**src/rtl/byte_cmd_serializer.sv**
```systemverilog
// Host-side byte ingress command serializer.
// Buffers {WriteAddr, WriteData} commands in a small FIFO and emits each as a
// 7-byte frame (addr[23:16], addr[15:8], addr[7:0], data[31:24] .. data[7:0])
// on Data/DataValid, honouring Rdyn backpressure and an inter-frame gap.
// Ports:
//   ClkIngress      - clock, rising edge
//   ARst            - synchronous active-high reset
//   WriteAddr/WriteData/WriteDataValid - command offer
//   CmdReady        - FIFO not full (combinational)
//   Level           - FIFO occupancy (registered)
//   Data/DataValid  - serialized byte stream (registered)
//   Rdyn            - downstream busy (active-low ready)
//   Busy            - FSM active or FIFO non-empty
module byte_cmd_serializer #(
    parameter int unsigned FIFO_DEPTH = 4,
    parameter int unsigned FIFO_AW    = 2,
    parameter int unsigned GAP_CYCLES = 1
) (
    input  logic               ClkIngress,
    input  logic               ARst,
    input  logic [23:0]        WriteAddr,
    input  logic [31:0]        WriteData,
    input  logic               WriteDataValid,
    output logic               CmdReady,
    output logic [FIFO_AW:0]   Level,
    output logic [7:0]         Data,
    output logic               DataValid,
    input  logic               Rdyn,
    output logic               Busy
);

    localparam int unsigned CMD_W       = 56;
    localparam int unsigned CNT_W       = FIFO_AW + 1;
    localparam int unsigned FRAME_BYTES = 7;
    localparam int unsigned GAP_W       = (GAP_CYCLES > 1) ? $clog2(GAP_CYCLES + 1) : 1;

    typedef enum logic [1:0] {
        S_IDLE,
        S_LOAD,
        S_SEND,
        S_GAP
    } state_t;

    state_t               state;
    state_t               next_state;
    logic [CMD_W-1:0]     mem [FIFO_DEPTH];
    logic [FIFO_AW-1:0]   wr_ptr;
    logic [FIFO_AW-1:0]   rd_ptr;
    logic [CNT_W-1:0]     count;
    logic [CMD_W-1:0]     shift;
    logic [2:0]           idx;
    logic [GAP_W-1:0]     gap_cnt;
    logic                 rdyn_q;
    logic                 full;
    logic                 empty;
    logic                 push;
    logic                 pop;
    logic                 emit;

    assign full     = (count == CNT_W'(FIFO_DEPTH));
    assign empty    = (count == '0);
    assign push     = WriteDataValid & ~full;
    assign CmdReady = ~full;
    assign Level    = count;
    assign Busy     = (state != S_IDLE) | ~empty;

    // Next-state and per-cycle strobes; backpressure uses the registered Rdyn.
    always_comb begin
        next_state = state;
        pop        = 1'b0;
        emit       = 1'b0;
        case (state)
            S_IDLE: begin
                if (!empty) begin
                    next_state = S_LOAD;
                    pop        = 1'b1;
                end
            end
            S_LOAD: begin
                // Shift register was filled on entry, so the first byte can
                // leave on the edge that exits LOAD.
                next_state = S_SEND;
                emit       = ~rdyn_q;
            end
            S_SEND: begin
                if (!rdyn_q) begin
                    emit = 1'b1;
                    if (idx == 3'(FRAME_BYTES - 1)) begin
                        next_state = (GAP_CYCLES > 0) ? S_GAP : S_IDLE;
                    end
                end
            end
            S_GAP: begin
                if (gap_cnt == GAP_W'(GAP_CYCLES)) begin
                    if (!empty) begin
                        next_state = S_LOAD;
                        pop        = 1'b1;
                    end else begin
                        next_state = S_IDLE;
                    end
                end
            end
            default: next_state = S_IDLE;
        endcase
    end

    // State, FIFO bookkeeping and output byte registers.
    always_ff @(posedge ClkIngress) begin
        if (ARst) begin
            state     <= S_IDLE;
            wr_ptr    <= '0;
            rd_ptr    <= '0;
            count     <= '0;
            shift     <= '0;
            idx       <= '0;
            gap_cnt   <= '0;
            rdyn_q    <= 1'b0;
            Data      <= 8'h00;
            DataValid <= 1'b0;
        end else begin
            state     <= next_state;
            rdyn_q    <= Rdyn;
            DataValid <= emit;

            if (push) wr_ptr <= wr_ptr + FIFO_AW'(1);
            if (pop)  rd_ptr <= rd_ptr + FIFO_AW'(1);
            count <= count + CNT_W'(push) - CNT_W'(pop);

            if (pop) begin
                shift <= mem[rd_ptr];
                idx   <= '0;
            end else if (emit) begin
                shift <= {shift[CMD_W-9:0], 8'h00};
                idx   <= idx + 3'd1;
            end

            if (emit) Data <= shift[CMD_W-1:CMD_W-8];

            if (state == S_GAP && next_state == S_GAP) gap_cnt <= gap_cnt + GAP_W'(1);
            else                                       gap_cnt <= '0;
        end
    end

    // Command storage; contents need no reset since pointers gate every read.
    always_ff @(posedge ClkIngress) begin
        if (!ARst && push) mem[wr_ptr] <= {WriteAddr, WriteData};
    end

endmodule

```
**config.mk**
```make
export PLATFORM = ihp-sg13g2
export DESIGN_NAME = byte_cmd_serializer
export DESIGN_NICKNAME = d
export VERILOG_FILES = /design/src/rtl/byte_cmd_serializer.sv
export SDC_FILE = /design/constraint.sdc
export NUM_CORES = 1
export LEC_CHECK = 0
export BUFFER_PORTS_ARGS = -buffer_cell sg13g2_buf_2
export CORE_MARGIN = 24
export CORE_UTILIZATION = 60
export DETAILED_ROUTE_END_ITERATION = 6
export GPL_TIMING_DRIVEN = 0
export MAX_ROUTING_LAYER = Metal4
export PLACE_DENSITY_LB_ADDON = 0.12
export SETUP_SLACK_MARGIN = 0.05
export SKIP_LAST_GASP = 1
export SLEW_MARGIN = 40
export SYNTH_ARGS = -nofsm -noshare
export SYNTH_HDL_FRONTEND = slang
export SYNTH_SLANG_ARGS = --single-unit
```
**constraint.sdc**
```tcl
create_clock -name ClkIngress -period 1.3 [get_ports ClkIngress]
set_clock_uncertainty 0.05 [all_clocks]
set_input_delay 0 -clock ClkIngress [delete_from_list [all_inputs] [get_ports ClkIngress]]
set_output_delay 0 -clock ClkIngress [all_outputs]
set_load 0.01 [all_outputs]
```
# Yosys cells after proc, flatten, opt, wreduce, memory -nomap -nowiden
# Memory sizes are Yosys's and may differ from the RTL's. A register that Yosys moved wholly into a read port is not among the register bits.
# Cells that the tools add are included.
# Widths: inputs -> output; s select.
[word_totals]
reg_bits = 79
ram_bits = 224
inputBits = 60
out_inout_bits = 14
elab_cells = 55
memories = 1
[op_classes]
n_addsub = 6
eq_ne = 6
muxes = 17
bitwise_logic = 6
reduce_logical = 9
[mem_list]
columns = ["memory", "words", "width", "read_ports", "rd_clocked_by_memory_dff", "write_ports", "line", "text"]
rows = [
  ["mem", 4, 56, 1, 1, 1, "46", "logic [CMD_W-1:0] mem [FIFO_DEPTH];"],
]
[ops]
columns = ["operator", "count"]
rows = [
  ["$mux 56", 2],
  ["$mux 2", 6],
  ["$pmux 2 s4", 1],
  ["$eq 2x2->1 const B", 3],
  ["$eq 3x3->1 const B", 2],
  ["$mux 1", 6],
  ["$add 2x1->2 const B", 2],
  ["$not 1->1", 4],
  ["$pmux 1 s2", 2],
  ["$reduce_bool 2->1", 2],
  ["$reduce_or 2->1", 2],
  ["$add 3x1->3", 1],
  ["$add 3x1->3 const B", 1],
  ["$logic_not 3->1", 1],
  ["$sub 3x1->3", 1],
  ["$eq 2x1->1 const B", 1],
  ["$logic_and 1x1->1", 2],
  ["$logic_not 2->1", 1],
  ["$add 1x1->1 const B", 1],
  ["$and 1x1->1", 1],
  ["$logic_not 1->1", 1],
  ["$or 1x1->1", 1],
]

# Logic depth before layout (Yosys ltp)
# Gate-level depths: netlist of the first run.
[depth]
word_depth = 8
depth_mapped = 8
ltp_nobuf = 4

# Least setup slack after synthesis of the first run
# No wires, ideal clock.
[synth_timing]
path_type = "register to register"
from = "reg count[0], in the netlist Level[0]"
to = "mem mem[3][15]"
setup_ps = 122
arrival_ps = 1046
t_required_ps = 1128
slack_ps = 83
path_stages_with_launch = 9
path_buffers = 4
period_less_slack_ps = 1217
path_cell_list = "dfrbpq_1 -> buf_8 -> nand2b_2 -> nand2b_1 -> nand4_1 -> buf_1 -> buf_8 -> buf_8 -> mux2_1"
[synth_via]
elab_chain_len = 6
[synth_rtl]
columns = ["item", "line", "text"]
rows = [
  ["start, declared", "49", "logic [CNT_W-1:0] count;"],
  ["start signal, assigned", "127", "count <= count + CNT_W'(push) - CNT_W'(pop);"],
  ["$eq 3x3->1", "60", "assign full = (count == CNT_W'(FIFO_DEPTH));"],
  ["$not 1->1", "--", ""],
  ["net CmdReady", "24", "output logic CmdReady,"],
  ["$and 1x1->1", "62", "assign push = WriteDataValid & ~full;"],
  ["$logic_and 1x1->1", "146", "if (!ARst && push) mem[wr_ptr] <= {WriteAddr, WriteData};"],
  ["$mux 1", "146", ""],
  ["$mux 1 (implied by the code)", "146", ""],
  ["end, declared", "46", ""],
]
# The timed path passes the listed nets, and every way through them passes these cells.

# Worst setup path after layout of the first run
[layout_timing]
from = "reg count[0], in the netlist Level[0]"
to = "mem mem[2][1]"
[layout_via]
elab_chain_len = 6
[layout_rtl]
columns = ["item", "line"]
rows = [
  ["$eq 3x3->1", "60"],
  ["$not 1->1", "62"],
  ["$and 1x1->1", "62"],
  ["$logic_and 1x1->1", "146"],
  ["$mux 1", "146"],
  ["$mux 1 (implied by the code)", "146"],
]
# No other way between the ends.

==> results.toml, run 1 <==
[global_routing]
grt_overflow_total = 0
grt_pass1_vias = 10525
grt_util_all_layers_pct = 14.9
antenna_found_initial = 0
grt_max_degree = 9
grt_pass1_wl_mm = 81.1

[synth]
synth_comb_area_leader = "multiplexers"
synth_area_um2 = 25500
synth_compound_area_share_pct = 5.50
synthCells = 983
ys.flop_type = "dfrbpq_1"
yosysWarnings = 1
syn_area_per_cell_um2 = 26.0
yosysSeqAreaShare_pct = 58.5
synth_xor_area_share_pct = 0.341
synth_cell_types = 30
yosys.area_share.simple_pct = 4.22
synthTopCellsByArea = "dfrbpq_1, mux2_1, mux4_1"
synth-seq-cells = 305
synth_top_area_cell = "dfrbpq_1"
yosys-mux-area-fraction_pct = 24.3
synth_top_area_share_pct = 58.5

[sta]
min_period_over_period_pct = 109
fin_crit_ns = 1.42
fmax_ghz = 0.706
whs_ns = 0.0295
rsz0062_at_grt = "true"
drv_fanout = 0
setup_viol_count_final = 235
finalHoldViolCount = 0
worstMarginPinSlew_ns = 0.259
setup_ws_ns = -0.116
relSlewSlack_pct = 89.7
drv_slew = 0

[setup_path]
arrival_ns = 1.56
cp_cell_sequence = "nand2b_2 > o21ai_1 > buf_2 > nor3_2 > buf_8 > buf_16 > buf_1 > buf_16 > mux2_1"
critPathKind = "reg -> reg"
cp_slowest_stage_delay_ns = 0.21
cp.required_ns = 1.44
cp_max_fo = 7
regToRegEndpoint = "mem[2][1]$_DFFE_PP_"
ff2ff_setup_slack_ns = -0.12
crit_top_cell = "buf_16"
startpoint_type = "flip-flop"
slowest_stage = "dfrbpq_2"
cp-end-kind = "flip-flop"
worstReg2RegStart = "Level[0]$_SDFF_PP0_"
r2r_cells = 9

[cells_and_area]
regArea_um2 = 14900
layout.nets = 1691
finalInstanceArea_um2 = 36000
nFillCells = 1017
final_common_cell = "tiehi"
drive_gt1_share_pct = 22.8
syn_to_final_growth_pct = 40.9
diodes = 0
multi_input_area_um2 = 9070
mostFrequentLayoutCells = "tiehi, dfrbpq_1, mux2_1"

[detailed_routing]
drc_errors = 0
drt_iter0_drc = 658
routed_via_density = 6.24
wire_per_inst_um = 34.9
postRouteAntennaNets = 0
wl_mm = 57.0
wl_metal4_mm = 3.99
routed-via-count = 10190
metal2_length_mm = 30.2
dr_wl_metal3_mm = 22.7
drt_first_pass_iters = 5

[power]
switching_share_pct = 20.3
seqPwrFrac_pct = 53.8
pwr-share-clk_pct = 25.2
power.switching_mw = 6.35
comb_power_share_pct = 21.0
p_int_mw = 24.9
p_leak_nw = 762
powerDensity_nw_per_um2 = 869
peakVddDrop_mv = 11.3

[placed_design]
gp_congestion = 0.615
dpl.hpwl_mm = 32.9
dpl_cell_area_um2 = 28900
port_buffers = 72

[min_path]
hold_class = "in -> reg"
worstHoldStart = "WriteDataValid"
min_to = "Level[2]$_SDFF_PP0_"
min_path_cells = 5

[floorplan]
core_area_um2 = 41300
dieArea_um2 = 64700
nWellTaps = 0
initial_core_util_pct = 61.9
chipWidth_um = 254
num_rows = 53
ios = 74
die_h_um = 254

[run]
drv_cap = 0

[cts]
cts_htree_levels = 3
cts_tree = "done"
clk_pin_slew_worst_paths_ns = 0.03
cts_buffers = 48
root_buffer = "buf_8"
cts_buffer_depth = 3
clkLatencyLatePin_ns = 0.31
clock-sinks = 305

[status]
violations = "setup timing"
status = "complete, but fails checks"
final cells by class:
cell class | count | share of cell area [%]
inverters | 50 | 0.756
multi-input cells | 543 | 25.2
clock buffers | 50 | 5.76
tie cells | 305 | 6.15
clock inverters | 1 | 0.0151
repair buffers | 300 | 15.1
plain buffers | 78 | 5.45
flip-flops and latches | 305 | 41.5
power by group through the flow:
stage          clock network (mW)  registers [mW]  logic [mW]
3_3_place_gp                    0            16.7        4.37
6_report                     7.87            16.8        6.57
5_1_grt                      8.19            17.0        6.94
2_1_floorplan                   0            16.4        3.57
3_5_place_dp                    0            16.8        4.62
4_1_cts                      7.80            16.7        6.06
Yosys cell counts, types with 4 or more instances:
| library cell | n |
|---|---|
| buf_8 | 20 |
| or2_1 | 4 |
| a221oi_1 | 46 |
| mux4_1 | 56 |
| buf_4 | 15 |
| xnor2_1 | 6 |
| buf_1 | 19 |
| nand2b_1 | 4 |
| nor2b_1 | 6 |
| a21oi_1 | 71 |
| nor2_1 | 9 |
| nand2_1 | 75 |
| mux2_1 | 225 |
| nor3_1 | 8 |
| inv_1 | 50 |
| buf_2 | 18 |
| o21ai_1 | 5 |
| dfrbpq_1 | 305 |
| buf_16 | 12 |
| nand3_1 | 11 |
metrics by stage:
step / total power, mW / util (%) / setup slack, ns / std cells / TNS [ns]
after floorplan: 20.0 / - / 0.0827 / 1287 / 0
after global placement: 21.1 / 68.8 / -0.0227 / 1359 / -0.0361
after detailed placement: 21.4 / 70.1 / -0.848 / 1429 / -146.38
after CTS: 30.6 / 85.5 / -0.105 / 1603 / -9.77
after global routing: 32.1 / 87.2 / -0.186 / 1632 / -31.74
final: 31.3 / 87.2 / -0.116 / 1632 / -12.28
per-layer routing:
metal	up-vias	share of wire (%)	GRT usage [%]
Metal1	4886	-	-
Metal2	4843	53	28.6
Metal3	461	40	15.7
Metal4	0	7.0	0.387
Metal5	-	0	-
how the worst max path moves through the flow:
stage	startpoint	end	slack, ns	cells after the start
CTS	Level[0]$_SDFF_PP0_	mem[1][46]$_DFFE_PP_	-0.10	10
finish	Level[0]$_SDFF_PP0_	mem[2][1]$_DFFE_PP_	-0.12	9
global placement	flip-flop	shift[37]$_SDFFE_PP0P_	-0.02	5
detailed placement	Level[0]$_SDFF_PP0_	mem[0][25]$_DFFE_PP_	-0.85	9
global route	Level[2]$_SDFF_PP0_	mem[3][2]$_DFFE_PP_	-0.19	9
floorplan	Level[0]$_SDFF_PP0_	mem[3][15]$_DFFE_PP_	0.08	8
cell families after synthesis:
logic type             after synthesis
flip-flops                         305
multiplexers                       281
buffers and inverters              134
AND/OR/NAND/NOR                    130
AO/OA/AOI/OAI                      126
XOR/XNOR                             6
other                                1
state kept, by name, indices dropped and copies added, names as in the netlist, named ones only:
| signal | count |
|---|---|
| gap_cnt | 1 |
| state | 2 |
| DataValid | 1 |
| mem | 224 |
| wr_ptr | 2 |
| Data | 8 |
| shift | 56 |
| rd_ptr | 2 |
| Level | 3 |
| idx | 3 |
| rdyn_q | 1 |
what timing repair did:
item | CTS | global route
gates cloned | 0 | 0
gates resized for setup | 314 | 85
hold buffers | 58 | 1
pin swaps | 56 | 39
setup buffers | 67 | 40
setup endpoints to repair | 279 | 299
endpoints found under the hold margin | 232 | 4
critical path: cells and delay by family, from the launching register on:
family / cells / cell delay (ns)
buffers and inverters: 5 / 0.54
AOI/OAI and AO/OA: 1 / 0.08
and+or+nand+nor: 2 / 0.25
DFF: 1 / 0.21
muxes: 1 / 0.16
No activity file was read; power rests on OpenSTA's default activity.
==> run 2, diff against run 1 <==
==> constraint.sdc (replaced) <==
create_clock -name ClkIngress -period 1.7 [get_ports ClkIngress]
set_clock_uncertainty 0.05 [all_clocks]
set_input_delay 0 -clock ClkIngress [delete_from_list [all_inputs] [get_ports ClkIngress]]
set_output_delay 0 -clock ClkIngress [all_outputs]
set_load 0.01 [all_outputs]
==> run 2 against run 1 <==
  * The run now ends clean
  * Largest power group unchanged
  * Register-to-register slack gained 0.23 ns
  * Setup slack better by 0.23 ns
  * Total power shrank 28%
  * Core utilization shrank 9.3 points
  * Via count decreased by 13%
  * Routed wire length fell by 23%
  * Sequential share of layout area increased by 4.9 points
  * Non-clock buffer count is 88 lower
  * Die area is the same
  * Critical path depth is 1 lower
  * Clock power shrank 25%
  * Sequential power decreased by 24%
==> results.toml, run 2 (synthesis results as in run 1) <==
[floorplan]
chipWidth_um = 254
num_rows = 53
initial_core_util_pct = 61.9
ios = 74
core_area_um2 = 41300
dieArea_um2 = 64700
nWellTaps = 0
die_h_um = 254

[global_routing]
antenna_found_initial = 0
use_metal4_pct = 0.0534
grt.metal2_usage_pct = 22.5
grt_overflow_total = 0
grt_max_degree = 9
grt_pass1_wl_mm = 68.9
grt_util_all_layers_pct = 12.5
grt_busiest_layer = "Metal2"
grtUsagemetal3_pct = 14.4
grt_pass1_vias = 9826

[power]
comb_power_share_pct = 16.5
power.switching_mw = 4.20
p_leak_nw = 843
seqPwrFrac_pct = 57.0
powerDensity_nw_per_um2 = 696
pwr-share-clk_pct = 26.6
p_int_mw = 18.2
switching_share_pct = 18.7
peakVddDrop_mv = 8.74
power_mw = 22.4

[sta]
drv_slew = 0
drv_fanout = 0
fmax_ghz = 0.631
fin_crit_ns = 1.59
worstMarginPinSlew_ns = 0.429
setup_ws_ns = 0.114
setup_viol_count_final = 0
min_period_over_period_pct = 93.3
relSlewSlack_pct = 82.9
rsz0062_at_grt = "true"
finalHoldViolCount = 0

[cts]
cts_buffer_depth = 3
cts_htree_levels = 3
cts_tree = "done"
clock-sinks = 305
clk_pin_slew_worst_paths_ns = 0.03
clkLatencyLatePin_ns = 0.31
cts_buffers = 48
root_buffer = "buf_8"

[setup_path]
cp.required_ns = 1.83
ff2ff_setup_slack_ns = 0.11
arrival_ns = 1.72
regToRegEndpoint = "mem[1][8]$_DFFE_PP_"
cp_max_fo = 8
r2r_cells = 8
worstReg2RegStart = "Level[0]$_SDFF_PP0_"
critPathKind = "reg -> reg"
cp-end-kind = "flip-flop"
startpoint_type = "flip-flop"

[run]
drv_cap = 0

[detailed_routing]
wl_metal4_um = 680
wire_per_inst_um = 28.6
routed-via-count = 8851
drt_iter0_drc = 468
routed_via_density = 5.73
metal2_length_mm = 23.8
drt_first_pass_iters = 5
dr_wl_metal3_mm = 19.6
drc_errors = 0
wl_mm = 44.1
postRouteAntennaNets = 0

[cells_and_area]
reg_top3 = "mem: 224 flops, shift: 56 flops, Data: 8 flops"
layout.nets = 1603
top_register = "mem"
mostFrequentLayoutCells = "dfrbpq_1, tiehi, mux2_1"
largest_reg_flops = 224
syn_to_final_growth_pct = 25.9
diodes = 0
drive_gt1_share_pct = 14.6
nFillCells = 1502

[placed_design]
dpl.hpwl_mm = 32.9
dp_slack_ns = -0.448
gp_congestion = 0.615
port_buffers = 72

[min_path]
min_to = "rdyn_q$_SDFF_PP0_"
min_path_cells = 3
hold_class = "in -> reg"
worstHoldStart = "Rdyn"

[status]
status = "finished, final reports clean"
==> run 2: repair_timing <==
| item | CTS | global route |
|---|---|---|
| endpoints found under the hold margin | 232 | 0 |
| endpoints found under the setup margin | 203 | 130 |
| hold buffers | 59 | 0 |
| setup buffers | 0 | 5 |
| pin swaps | 1 | 3 |
| gates resized for setup | 35 | 14 |
==> run 2: power by group through the flow <==
stage | Clock [mW] | Combinational (mW) | Sequential, mW
CTS | 5.96 | 3.66 | 12.8
finish | 5.94 | 3.69 | 12.7
detailed placement | 0 | 3.54 | 12.8
global route | 6.22 | 3.99 | 12.9
floorplan | 0 | 2.73 | 12.6
global placement | 0 | 3.34 | 12.8
==> run 2: critical path, cell delays in order, from the launching register on <==
cell and delay, ns:
dfrbpq_1 0.20, buf_8 0.09, nand2b_2 0.11, o21ai_1 0.14, nor3_2 0.16, buf_1 0.12
buf_4 0.10, buf_1 0.25, mux2_1 0.22
==> run 2: area by class of cell <==
cell class	instances	area [µm²]	area share [%]
timing repair buffer	206	2320	7.20
inverter	50	272	0.846
tie	305	2210	6.88
sequential	305	14900	46.5
clock inverter	1	5.44	0.0169
multi-input combinational	543	8800	27.4
buffer	84	1530	4.77
clock buffer	50	2070	6.44
==> run 2: how the worst max path moves through the flow <==
stage / startpoint / end / cells past startpoint
after floorplan: Level[0]$_SDFF_PP0_ / mem[3][15]$_DFFE_PP_ / 8
after global placement: flip-flop / shift[37]$_SDFFE_PP0P_ / 5
after detailed placement: Level[0]$_SDFF_PP0_ / mem[0][25]$_DFFE_PP_ / 9
after CTS: Level[0]$_SDFF_PP0_ / mem[3][36]$_DFFE_PP_ / 10
after global routing: Level[0]$_SDFF_PP0_ / mem[1][38]$_DFFE_PP_ / 9
final: Level[0]$_SDFF_PP0_ / mem[1][8]$_DFFE_PP_ / 8
==> run 2: stage by stage <==
stage | cell area, µm² | instances | TNS [ns] | hold slack [ns] | util (%)
after floorplan | 27700 | 1287 | 0 | 0.0401 | -
after global placement | 28400 | 1359 | 0 | 0.107 | 68.8
after detailed placement | 28900 | 1429 | -52.45 | 0.109 | 70.1
after CTS | 32100 | 1539 | 0 | 0.148 | 77.7
after global routing | 32200 | 1544 | 0 | 0.150 | 77.9
final | 32200 | 1544 | 0 | 0.167 | 77.9
==> run 2: per-layer routing <==
metal	vias to the layer above	share of wire, %
Metal1	4686	-
Metal2	4041	54
Metal3	124	44
Metal4	0	1.5
Metal5	-	0
==> run 3, diff against run 2 <==
--- a/config.mk
+++ b/config.mk
@@ -5,6 +5,7 @@
 export SDC_FILE = /design/constraint.sdc
 export NUM_CORES = 1
 export LEC_CHECK = 0
+export ABC_AREA = 1
 export BUFFER_PORTS_ARGS = -buffer_cell sg13g2_buf_2
 export CORE_MARGIN = 24
 export CORE_UTILIZATION = 60
==> run 3 against run 2 <==
  * Setup slack got worse by 0.017 ns
  * Sequential share of layout area decreased by 0.43 points
  * Routed wire length increased by 26%
  * Synthesized area decreased by 0.13%
  * Global-route usage increased by 3.1 points
  * Worst hold slack improved by 0.0058 ns
  * Critical endpoint is now shift[6]$_SDFFE_PP0P_
==> results.toml, run 3 <==
[sta]
min_period_over_period_pct = 94.3
drv_fanout = 0
fin_crit_ns = 1.60
setup_tns_ns = 0
fmax_ghz = 0.624
finalHoldViolCount = 0
relSlewSlack_pct = 86.9
setup_viol_count_final = 0
setup_ws_ns = 0.0973
worstMarginPinSlew_ns = 0.328
rsz0062_at_grt = "true"
drv_slew = 0

[cells_and_area]
final_common_cell = "tiehi"
largest_reg_flops = 224
stdcell_count = 2081
reg_top3 = "mem: 224 flops, shift: 56 flops, Data: 8 flops"
diodes = 0
top_register = "mem"
layout.nets = 2140
drive_gt1_share_pct = 12.8
finalInstanceArea_um2 = 32500
mostFrequentLayoutCells = "tiehi, dfrbpq_1, o21ai_1"
syn_to_final_growth_pct = 27.2

[run]
drv_cap = 0

[cts]
clock-sinks = 305
cts_buffer_depth = 3
cts_tree = "done"
clk_pin_slew_worst_paths_ns = 0.03
cts_buffers = 48
root_buffer = "buf_8"
clkLatencyLatePin_ns = 0.31
cts_htree_levels = 3

[synth]
synth_cell_types = 31
synth_comb_area_leader = "compound AO/OA/AOI/OAI gates"
synthTopCellsByCount = "dfrbpq_1, o21ai_1, nand2_1"
synth_xor_area_share_pct = 0.114
synth-seq-cells = 305
synth.most_common_cell = "dfrbpq_1"
yosysWarnings = 1
syn_area_per_cell_um2 = 17.2
synth_area_um2 = 25500
synth_top_area_share_pct = 58.6
yosys-mux-area-fraction_pct = 3.27
synthTopCellsByArea = "dfrbpq_1, o21ai_1, nand2_1"
synth_top_area_cell = "dfrbpq_1"
yosysSeqAreaShare_pct = 58.6
yosys.area_share.simple_pct = 11.1
ys.flop_type = "dfrbpq_1"
synth_compound_area_share_pct = 19.1
synthCells = 1480

[power]
seqPwrFrac_pct = 52.6
powerDensity_nw_per_um2 = 881
p_int_mw = 21.2
power.switching_mw = 7.40
p_leak_nw = 780
pwr-share-clk_pct = 20.8
peakVddDrop_mv = 11.3
switching_share_pct = 25.9
comb_power_share_pct = 26.6

[placed_design]
placed_cells = 1963
gp_congestion = 0.609
dpl_cell_area_um2 = 29100
dp_slack_ns = -0.245
dpl.hpwl_mm = 41.0
port_buffers = 72

[setup_path]
cp_max_fo = 8
cp_cell_sequence = "xnor2_1 > buf_1 > nor2_2 > buf_1 > nor2_2 > buf_8 > buf_4 > buf_4 > buf_2 > nand2_1 > a21oi_1"
endpoint = "shift[6]$_SDFFE_PP0P_"
r2r_cells = 11
critPathKind = "reg -> reg"
cp_slowest_stage_delay_ns = 0.24
regToRegEndpoint = "shift[6]$_SDFFE_PP0P_"
worstReg2RegStart = "state[0]$_SDFF_PP0_"
arrival_ns = 1.72
cp.required_ns = 1.82
startpoint_type = "flip-flop"
crit_start = "state[0]$_SDFF_PP0_"
cp-end-kind = "flip-flop"
slowest_stage = "dfrbpq_1"
ff2ff_setup_slack_ns = 0.1

[floorplan]
core_area_um2 = 41300
dieArea_um2 = 64600
num_rows = 53
chipWidth_um = 254
nWellTaps = 0
ios = 74
die_h_um = 254
initial_core_util_pct = 61.8

[detailed_routing]
drc_errors = 0
wl_mm = 55.7
postRouteAntennaNets = 0
wire_per_inst_um = 26.8
wl_metal4_mm = 3.09
drt_first_pass_iters = 5
routed_via_density = 5.76
dr_wl_metal3_mm = 23.8
routed-via-count = 11988
topRoutingLayerUsed = "Metal4"
drt_iter0_drc = 876
metal2_length_mm = 28.9

[min_path]
hold_class = "in -> reg"

[global_routing]
grt_max_degree = 9
grt_util_all_layers_pct = 15.6
grt_pass1_vias = 12292
antenna_found_initial = 0
grt_overflow_total = 0
grt_pass1_wl_mm = 85.6

[status]
status = "finished, final reports clean"
==> run 3: changes by cell type after synthesis, moves of 23 or more <==
cell,delta
a21oi_1,+100
a221oi_1,-42
a22oi_1,+45
buf_1,+23
inv_1,+81
mux2_1,-179
mux4_1,-56
nand2_1,+170
nand2b_1,+58
o21ai_1,+285
==> run 3: power by group through the flow <==
stage / Sequential, mW / Clock [mW] / Combinational (mW)
2_1_floorplan: 14.7 / 0 / 4.91
3_3_place_gp: 15.0 / 0 / 6.49
3_5_place_dp: 15.1 / 0 / 7.11
4_1_cts: 15.0 / 5.95 / 7.37
5_1_grt: 15.2 / 6.20 / 8.32
6_report: 15.0 / 5.95 / 7.59
==> run 3: logic make-up (layout without fill, tap and decap cells) <==
logic type                Yosys count  in the layout
muxes                              46             46
xor gates and xnor gates            2              2
and+or+nand+nor                   358            358
DFF                               305            305
AOI/OAI and AO/OA                 522            522
other                               1            305
buffers and inverters             246            543
==> run 3: cell type report <==
class,count,area (µm²)
multi-input cells,928,8590
inverters,133,728
plain buffers,113,1250
tie cells,305,2210
fillers,1669,8800
repair buffers,246,2650
clock buffers,50,2070
flip-flops and latches,305,14900
clock inverters,1,5.44
==> run 3: worst min-delay path by stage <==
stage | start | to | slack [ns] | depth (start not counted)
after CTS | Rdyn | rdyn_q$_SDFF_PP0_ | 0.16 | 3
final | Rdyn | rdyn_q$_SDFF_PP0_ | 0.17 | 3
after floorplan | Rdyn | rdyn_q$_SDFF_PP0_ | 0.04 | 1
after global routing | Rdyn | rdyn_q$_SDFF_PP0_ | 0.15 | 3
after detailed placement | Rdyn | rdyn_q$_SDFF_PP0_ | 0.11 | 2
after global placement | Rdyn | rdyn_q$_SDFF_PP0_ | 0.11 | 2
==> run 3: layer usage <==
layer,track usage (%),vias to the layer above
Metal4,0.327,0
Metal5,-,-
Metal2,28.5,5447
Metal3,17.3,434
Metal1,-,6107
==> run 3: critical path: cells and delay by family, from the launching register on <==
family | cells | cell delay (ns)
flip-flops | 1 | 0.24
AO/OA/AOI/OAI | 1 | 0.11
buffers and inverters | 6 | 0.67
XOR/XNOR | 1 | 0.15
AND/OR/NAND/NOR | 3 | 0.23
==> run 3: what timing repair did <==
item | in CTS | in global routing
hold endpoints to repair | 230 | 0
hold buffers | 59 | 0
gates resized for setup | 41 | 34
pin swaps | 1 | 4
setup buffers | 1 | 7
setup endpoints to repair | 240 | 245
==> run 3: stage by stage <==
stage	util (%)	hold slack [ns]	total power [mW]
floorplan	-	0.0401	19.7
global placement	68.8	0.107	21.5
detailed placement	70.6	0.106	22.2
CTS	78.2	0.155	28.3
global route	78.7	0.146	29.8
finish	78.7	0.173	28.6
